<file path="src/rtl/alu_sequencer.sv">
// Issuing end of the CPU/ALU interface: accepts one decoded op per handshake,
// drives the ALU for ALU_LATENCY cycles, then captures result and flags.
module alu_sequencer #(
  parameter int ALU_LATENCY = 1,
  parameter int DATA_W      = 8
) (
  input  logic              clk,
  input  logic              rst,
  input  logic              req,
  output logic              ready,
  input  logic [DATA_W-1:0] operation,
  input  logic [DATA_W-1:0] op1,
  input  logic [DATA_W-1:0] op2,
  input  logic              flag_we,
  input  logic              flush,
  output logic              done,
  output logic [DATA_W-1:0] res_l,
  output logic [DATA_W-1:0] res_h,
  output logic              carry_f,
  output logic              zero_f,
  output logic              sign_f,
  output logic              alu_rst,
  output logic              alu_enable,
  output logic [DATA_W-1:0] alu_operation,
  output logic [DATA_W-1:0] alu_op1,
  output logic [DATA_W-1:0] alu_op2,
  output logic              alu_cpu_carry,
  input  logic [DATA_W-1:0] alu_result_l,
  input  logic [DATA_W-1:0] alu_result_h,
  input  logic              alu_carry,
  input  logic              alu_zero,
  input  logic              alu_sign
);

  typedef enum logic [1:0] {IDLE, EXEC, DONE} state_t;

  state_t            state_q;
  logic [3:0]        cnt_q;
  logic [DATA_W-1:0] opr_q, a_q, b_q;
  logic              we_q;
  logic [DATA_W-1:0] res_l_q, res_h_q;
  logic              c_q, z_q, s_q;
  logic              done_q, en_q, alu_rst_q;

  always_ff @(posedge clk or posedge rst) begin
    if (rst) begin
      state_q   <= IDLE;
      cnt_q     <= '0;
      opr_q     <= '0;
      a_q       <= '0;
      b_q       <= '0;
      we_q      <= 1'b0;
      res_l_q   <= '0;
      res_h_q   <= '0;
      c_q       <= 1'b0;
      z_q       <= 1'b0;
      s_q       <= 1'b0;
      done_q    <= 1'b0;
      en_q      <= 1'b0;
      alu_rst_q <= 1'b1;
    end else begin
      // A taken flush resets the ALU for exactly the following cycle.
      alu_rst_q <= flush;
      done_q    <= 1'b0;
      case (state_q)
        IDLE: begin
          if (req && !flush) begin
            opr_q   <= operation;
            a_q     <= op1;
            b_q     <= op2;
            we_q    <= flag_we;
            cnt_q   <= 4'(ALU_LATENCY - 1);
            en_q    <= 1'b1;
            state_q <= EXEC;
          end
        end
        EXEC: begin
          if (flush) begin
            en_q    <= 1'b0;
            state_q <= IDLE;
          end else if (cnt_q == 4'd0) begin
            res_l_q <= alu_result_l;
            res_h_q <= alu_result_h;
            if (we_q) begin
              c_q <= alu_carry;
              z_q <= alu_zero;
              s_q <= alu_sign;
            end
            en_q    <= 1'b0;
            done_q  <= 1'b1;
            state_q <= DONE;
          end else begin
            cnt_q <= cnt_q - 4'd1;
          end
        end
        DONE:    state_q <= IDLE;
        default: state_q <= IDLE;
      endcase
    end
  end

  assign ready         = (state_q == IDLE) && !rst;
  assign done          = done_q;
  assign res_l         = res_l_q;
  assign res_h         = res_h_q;
  assign carry_f       = c_q;
  assign zero_f        = z_q;
  assign sign_f        = s_q;
  assign alu_rst       = alu_rst_q;
  assign alu_enable    = en_q;
  assign alu_operation = opr_q;
  assign alu_op1       = a_q;
  assign alu_op2       = b_q;
  assign alu_cpu_carry = c_q;

endmodule

</file>
<file path="config.mk">
export PLATFORM = asap7
export DESIGN_NAME = alu_sequencer
export DESIGN_NICKNAME = d
export VERILOG_FILES = /design/src/rtl/alu_sequencer.sv
export SDC_FILE = /design/constraint.sdc
export NUM_CORES = 1
export LEC_CHECK = 0
export BUFFER_PORTS_ARGS = -buffer_cell BUFx2_ASAP7_75t_R
export CAP_MARGIN = 20
export CORE_UTILIZATION = 53
export CORNER = TC
export CTS_BUF_LIST = BUFx8_ASAP7_75t_R
export CTS_CLUSTER_SIZE = 16
export DETAILED_ROUTE_END_ITERATION = 8
export PLACE_DENSITY_LB_ADDON = 0.05
export SYNTH_ARGS = -nofsm -noshare
export SYNTH_HDL_FRONTEND = slang
export SYNTH_SLANG_ARGS = --single-unit
</file>
<file path="constraint.sdc">
# times in ps, capacitances in fF
create_clock -name clk -period 293 [get_ports clk]
set_input_delay 14.65 -clock clk [delete_from_list [all_inputs] [get_ports clk]]
set_output_delay 14.65 -clock clk [all_outputs]
set_load 10 [all_outputs]
</file>
==> run_results.csv, run 1 <==
group,metric,value,unit
cts,htree_levels,2,
placement,gp_congestion,0.521,
worst_setup_path,crit_buf_inv,2,
worst_setup_path,end_kind,"flop",
global_route,grt_overflow,0,
global_route,grt_max_degree,55,
worst_setup_path,r2r-end,"alu_op1[6]$_DFFE_PP0P_",
sta,finalHoldViolations,0,
cts,path_clk_slew,20,ps
worst_setup_path,cpMostUsedCell,"NAND2x1",
flow_run,cap_viol_max_count,0,
worst_setup_path,r2r_slack,32,ps
sta,skew,3.40,ps
synthesis,synthAdderAreaFrac,0,
global_route,grt.total_usage,0.0849,
die,fp.coreArea,63.4,um2
synthesis,yosys-top-cells-area,"DFFASRHQNx1 (57%), OA21x2 (13%), NAND2x1 (7.2%)",
sta,fin_setup_tns,0,ps
sta,slew_viol_final,0,
global_route,grt_pass1_wl,1120,um
drt,drtPass1Iterations,3,
placement,numPortBuffers,95,
power,power_density,24300,nW/um2
sta,fin_crit_sh,0.891,
drt,wl_m3,312,um
synthesis,synth_simple_gate_area_frac,0.167,
drt,drt_wl_total,669,um
sta,rsz0062_at_grt,"no",
placement,dpl.hpwl,510,um
die,start_util,0.554,
synthesis,ys.warnings.count,1,
synthesis,synthesis.area,35.2,um2
run_status,outcome,"complete, no violations",
die,rows,29,
sta,tightest_slew,153,ps
sta,period_minus_slack,261,ps
synthesis,synth_top_area_cell,"DFFASRHQNx1",
die,pin_count,96,
worst_setup_path,slowest_stage,"DFFASRHQNx1",
cts,numCtsBuffers,5,
final_layout,nNetsFinal,466,
worst_setup_path,critPathRequiredTime,326,ps
min_path,min_path_type,"input port to flop",
final_layout,fin_cells,477,
worst_setup_path,worstPathMaxFanout,54,
sta,fin_ws,32.0,ps
cts,clk_path_buf_depth,2,
worst_setup_path,cp.depth,6,
synthesis,synth_top_area_frac,0.571,
drt,avgViaCountPerCell,5.36,
worst_setup_path,reg2reg_from,"state_q[1]$_DFFE_PP0P_",
final_layout,antenna_cells,0,
synthesis,ys_types,23,
drt,routed-wl-m4,79,um
drt,avgRoutedWirePerCell,1.40,um
cts,insertion_delay,50,ps
final_layout,nFillCells,327,
sta,setup_viol,0,
cts,cts.repair.resized,0,
power,power.leakage,34.5,nW
drt,first_iter_violations,59,
worst_setup_path,cp-start-kind,"flop",
worst_setup_path,r2r_cells,6,
cts,clock_sinks,53,
worst_setup_path,crit_start,"state_q[1]$_DFFE_PP0P_",
worst_setup_path,crit_arrival,294,ps
final_layout,area_growth,39.5,%
synthesis,syn_inst,239,
drt,drc_errors,0,
sta,max_freq,3830,MHz
drt,wl_m2,230,um
placement,placed_cells_incl_taps,439,
die,die_y,10.1,um
synthesis,synth_compound_area_frac,0.159,
drt,vias,2555,
worst_setup_path,crit_family,"simple AND/OR/NAND/NOR gates",
worst_setup_path,endpoint,"alu_op1[6]$_DFFE_PP0P_",
die,die_area,103,um2
synthesis,syn-mean-instance-area,0.147,um2
final_layout,final_core_util,0.773,
power,vdd_drop_max,5.45,mV
global_route,grt_pass1_vias,2638,
worst_setup_path,crit_chain,"BUFx3, NAND2x1, OR3x1, BUFx6f, NAND2x1, OA21x2",
placement,place_ws,42.6,ps
worst_setup_path,cp_slowest_stage_delay,61,ps
sta,slew_headroom,0.523,
die,fp.dieW,10.1,um
drt,antenna_left,0,
cts,cts_tree,"done",
cts,cts_root_buf,"BUFx8",
synthesis,yosysSeqAreaShare,0.571,
synthesis,synth.ff_latch_count,53,
synthesis,synth_comb_area_leader,"simple AND/OR/NAND/NOR gates",
synthesis,synth-xor-area-share,0,
final_layout,drive_gt1_frac,0.501,
worst_setup_path,path_class,"flop to flop",
-- report_power, final --
part | internal (mW) | switching, mW | total (mW)
sequential | 0.331 | 0.0519 | 0.382
clock | 0.0729 | 0.0693 | 0.142
combinational | 0.223 | 0.445 | 0.667
-- synth_stat cells --
cell type and count:
BUFx2 5, TIEHIx1 1, NAND2x2 1, AND3x1 3, NAND2x1 29, INVx1 54
OA21x2 44, AO32x1 1, AND2x2 2, AND4x2 1, OR2x2 20, OR3x1 3
INVx4 1, OAI21x1 5, AO21x1 2, AND5x1 1, BUFx3 2, NOR2x1 3
OR5x2 1, AOI21x1 2, DFFASRHQNx1 53, OR4x1 1, BUFx6f 4
-- per-layer routing --
layer | part of all wire | GRT usage | up-vias
M6 | 0 | 0 | 0
M3 | 0.47 | 0.169 | 166
M7 | 0 | 0 | -
M4 | 0.12 | 0.0414 | 50
M1 | - | - | 1026
M5 | 0.069 | 0.0363 | 0
M2 | 0.34 | 0.173 | 1313
-- placed cells by master (no fill, tap or decap), types with 5 or more instances in the layout --
cell type | Yosys | layout
OAI21x1 | 5 | 5
TIEHIx1 | 1 | 53
OR2x2 | 20 | 20
INVx1 | 54 | 53
BUFx8 | 0 | 6
BUFx2 | 5 | 125
DFFASRHQNx1 | 53 | 53
NAND2x1 | 29 | 29
OA21x2 | 44 | 44
-- worst min-delay path, delay by kind of cell --
kind	cells	cell delay (ps)
AND/OR/NAND/NOR	1	21
buffers and inverters	1	15
AO/OA/AOI/OAI	1	15
-- flip-flops by register name (all words and copies together), names as in the netlist --
name           count
sign_f             1
alu_op2            8
alu_rst            1
state_q            2
zero_f             1
res_l              8
cnt_q              4
alu_cpu_carry      1
we_q               1
done               1
alu_op1            8
res_h              8
alu_enable         1
alu_operation      8
-- kinds of logic (layout without fill, tap and decap cells) --
logic type | Yosys count | count (layout)
and+or+nand+nor | 65 | 65
buffers and inverters | 66 | 194
AOI/OAI and AO/OA | 54 | 54
DFF | 53 | 53
other | 1 | 53
-- cell type report --
class,instances,area (um2),share of cell area
repair buffers,131,9.81,0.200
flip-flops and latches,53,20.1,0.410
multi-input cells,119,11.5,0.234
tie cells,53,2.32,0.0473
inverters,55,2.46,0.0502
well taps,58,1.69,0.0345
clock buffers,6,1.05,0.0214
clock inverters,2,0.160,0.00327
-- worst min path at each step --
| stage | startpoint | endpoint | slack (ps) | depth (start not counted) |
|---|---|---|---|---|
| 2_1_floorplan | flush | alu_rst$_DFF_PP1_ | 4 | 0 |
| 3_3_place_gp | flush | alu_rst$_DFF_PP1_ | 29 | 1 |
| 3_5_place_dp | flush | alu_rst$_DFF_PP1_ | 30 | 1 |
| 4_1_cts | alu_result_h[1] | res_h[1]$_DFFE_PP0P_ | 2 | 3 |
| 5_1_grt | alu_result_l[4] | res_l[4]$_DFFE_PP0P_ | 0.8 | 3 |
| 6_report | alu_result_h[1] | res_h[1]$_DFFE_PP0P_ | 1 | 3 |
-- what timing repair did --
item | in CTS | in global routing
setup buffers | 0 | 0
hold buffers | 30 | 0
hold endpoints to repair | 30 | 0
-- stage by stage --
stage               cell area [um2]  power (mW)  hold WS (ps)
finish                         49.0        1.19          1.43
global route                   49.0        1.23         0.759
CTS                            49.0        1.20          1.80
detailed placement             45.7        1.05          29.6
global placement               45.7        1.04          29.2
floorplan                      37.4       0.928          4.27
Power figures use the tool's default switching activity.
==> run 2: changes to the inputs <==
--- a/config.mk
+++ b/config.mk
@@ -7,6 +7,7 @@
 export LEC_CHECK = 0
 export BUFFER_PORTS_ARGS = -buffer_cell BUFx2_ASAP7_75t_R
 export CAP_MARGIN = 20
+export CORE_MARGIN = 1.2
 export CORE_UTILIZATION = 53
 export CORNER = TC
 export CTS_BUF_LIST = BUFx8_ASAP7_75t_R
==> run 2 against run 1 <==
Net effect:
- total power decreased by 0.76%
- sequential share of layout area decreased by 0.19 points
- final area increased by 0.48%
- sequential power about the same
- critical path depth unchanged
- die area increased by 8.0%
- clock power decreased by 8%
- sequential cell count unchanged
- first-iteration DRC count increased by 42%
- clock-buffer cell count decreased by 1
- final cell count increased by 0.84%
- fmax decreased by 3.3%
- critical path type unchanged
- critical endpoint is now alu_op1[5]$_DFFE_PP0P_
==> run_results.csv, run 2 (synthesis results as in run 1) <==
group,metric,value,unit
placement,numPortBuffers,95,
die,die_y,10.5,um
placement,place_ws,45.9,ps
power,netSwitchingFraction,0.478,
cts,numCtsBuffers,5,
die,pin_count,96,
run_status,outcome,"complete, no violations",
worst_setup_path,crit_family,"simple AND/OR/NAND/NOR gates",
final_layout,layout_commonest_cell,"BUFx2",
worst_setup_path,crit_chain,"BUFx3, NAND2x1, OR3x1, BUFx10, NAND2x1, OA21x2",
global_route,grt.total_usage,0.0794,
sta,slew_headroom,0.698,
placement,placed_cell_area,45.8,um2
final_layout,layout_common_cells,"BUFx2 (128), INVx1 (53), DFFASRHQNx1 (53), TIEHIx1 (53), OA21x2 (44)",
worst_setup_path,path_class,"flop to flop",
sta,hold-worst-slack,1.28,ps
global_route,grt_max_degree,53,
power,p_sw,0.566,mW
worst_setup_path,worstPathMaxFanout,48,
die,die_area,111,um2
worst_setup_path,cp-start-kind,"flop",
sta,fin_setup_tns,0,ps
die,start_util,0.554,
sta,tightest_slew,96.6,ps
drt,antenna_left,0,
final_layout,multi_input_area,11.5,um2
die,rows,29,
drt,vias,2636,
min_path,min_path_type,"input port to flop",
final_layout,fin_area,49.3,um2
die,fp.coreArea,63.4,um2
worst_setup_path,end_kind,"flop",
placement,gp_congestion,0.533,
final_layout,drive_gt1_frac,0.506,
placement,placed_cells_incl_taps,440,
die,fp.dieW,10.5,um
power,pwr-share-seq,0.323,
sta,rsz0062_at_grt,"no",
cts,cts_root_buf,"BUFx8",
final_layout,nFillCells,339,
global_route,grt_overflow,0,
cts,ctsHoldBuffers,33,
cts,clock_sinks,53,
cts,postCtsSetupRepairBufs,0,
global_route,grt_pass1_wl,1150,um
final_layout,final_core_util,0.777,
power,finalPower,1.18,mW
worst_setup_path,crit_buf_inv,2,
final_layout,nNetsFinal,470,
power,power_density,24000,nW/um2
final_layout,ff_latch_area,20.1,um2
final_layout,antenna_cells,0,
drt,first_iter_violations,84,
cts,path_clk_slew,19,ps
sta,slew_viol_final,0,
drt,avgRoutedWirePerCell,1.46,um
power,power.leakage,34.8,nW
global_route,grt_pass1_vias,2588,
flow_run,cap_viol_max_count,0,
worst_setup_path,critPathRequiredTime,324,ps
final_layout,fin_cells,481,
sta,max_freq,3710,MHz
sta,fin_crit_sh,0.921,
power,p_int,0.617,mW
cts,clk_path_buf_depth,2,
worst_setup_path,crit_arrival,301,ps
power,combPwrFrac,0.566,
drt,drtPass1Iterations,3,
drt,drc_errors,0,
worst_setup_path,cp_slowest_stage_delay,63,ps
drt,avgViaCountPerCell,5.48,
power,vdd_drop_max,5.80,mV
cts,cts.repair.resized,0,
cts,htree_levels,2,
sta,period_minus_slack,270,ps
cts,insertion_delay,50,ps
cts,cts_tree,"done",
worst_setup_path,cpMostUsedCell,"NAND2x1",
drt,drt_wl_total,704,um
sta,finalHoldViolations,0,
sta,fin_ws,23.2,ps
sta,skew,3.40,ps
power,clkPwrFrac,0.111,
placement,dpl.hpwl,514,um
worst_setup_path,slowest_stage,"DFFASRHQNx1",
sta,setup_viol,0,
final_layout,area_growth,40.1,%
==> run 2: cell types whose count changed in the layout (fill, tap and decap cells not counted), sizes merged <==
cell,before,now
INV,57,58
BUF,137,140
==> run 2: layout make-up <==
type                    instances  share of cell area
flip-flops and latches         53               0.408
inverters                      55              0.0500
clock inverters                 3             0.00414
well taps                      58              0.0343
clock buffers                   5              0.0178
repair buffers                135               0.207
multi-input cells             119               0.233
tie cells                      53              0.0470
==> run 2: final timing paths <==
check | startpoint | endpoint | slack (ps) | cells after the start
hold / removal | alu_result_h[2] | res_h[2]$_DFFE_PP0P_ | 1 | 3
setup / recovery | state_q[1]$_DFFE_PP0P_ | alu_op1[5]$_DFFE_PP0P_ | 23 | 6
max in group asynchronous | rst | done$_DFF_PP0_ | 231 | 5
hold reg to reg | cnt_q[3]$_DFFE_PP0P_ | cnt_q[3]$_DFFE_PP0P_ | 65 | 1
setup reg to reg | state_q[1]$_DFFE_PP0P_ | alu_op1[5]$_DFFE_PP0P_ | 23 | 6
min in group asynchronous | rst | alu_rst$_DFF_PP1_ | 13 | 5
==> run 2: worst reg2reg max path, delay by kind of cell, from the launching register on <==
family                 cells  stage delay [ps]
and+or+nand+nor            3              105
DFF                        1               63
buffers and inverters      2               59
AOI/OAI and AO/OA          1               25
==> run 2: routing by layer <==
metal	global-route usage	routed length [um]	vias to the layer above
M1	-	-	1034
M2	0.173	259	1366
M3	0.149	320	183
M4	0.0309	70	53
M5	0.0392	54	0
M6	0	0	0
M7	0	0	-
==> run 2: power groups by stage <==
stage	clock, mW	sequential [mW]	combinational [mW]
after floorplan	0	0.385	0.544
after global placement	0	0.388	0.659
after detailed placement	0	0.388	0.663
after CTS	0.132	0.383	0.672
after global routing	0.137	0.388	0.692
final	0.131	0.383	0.669
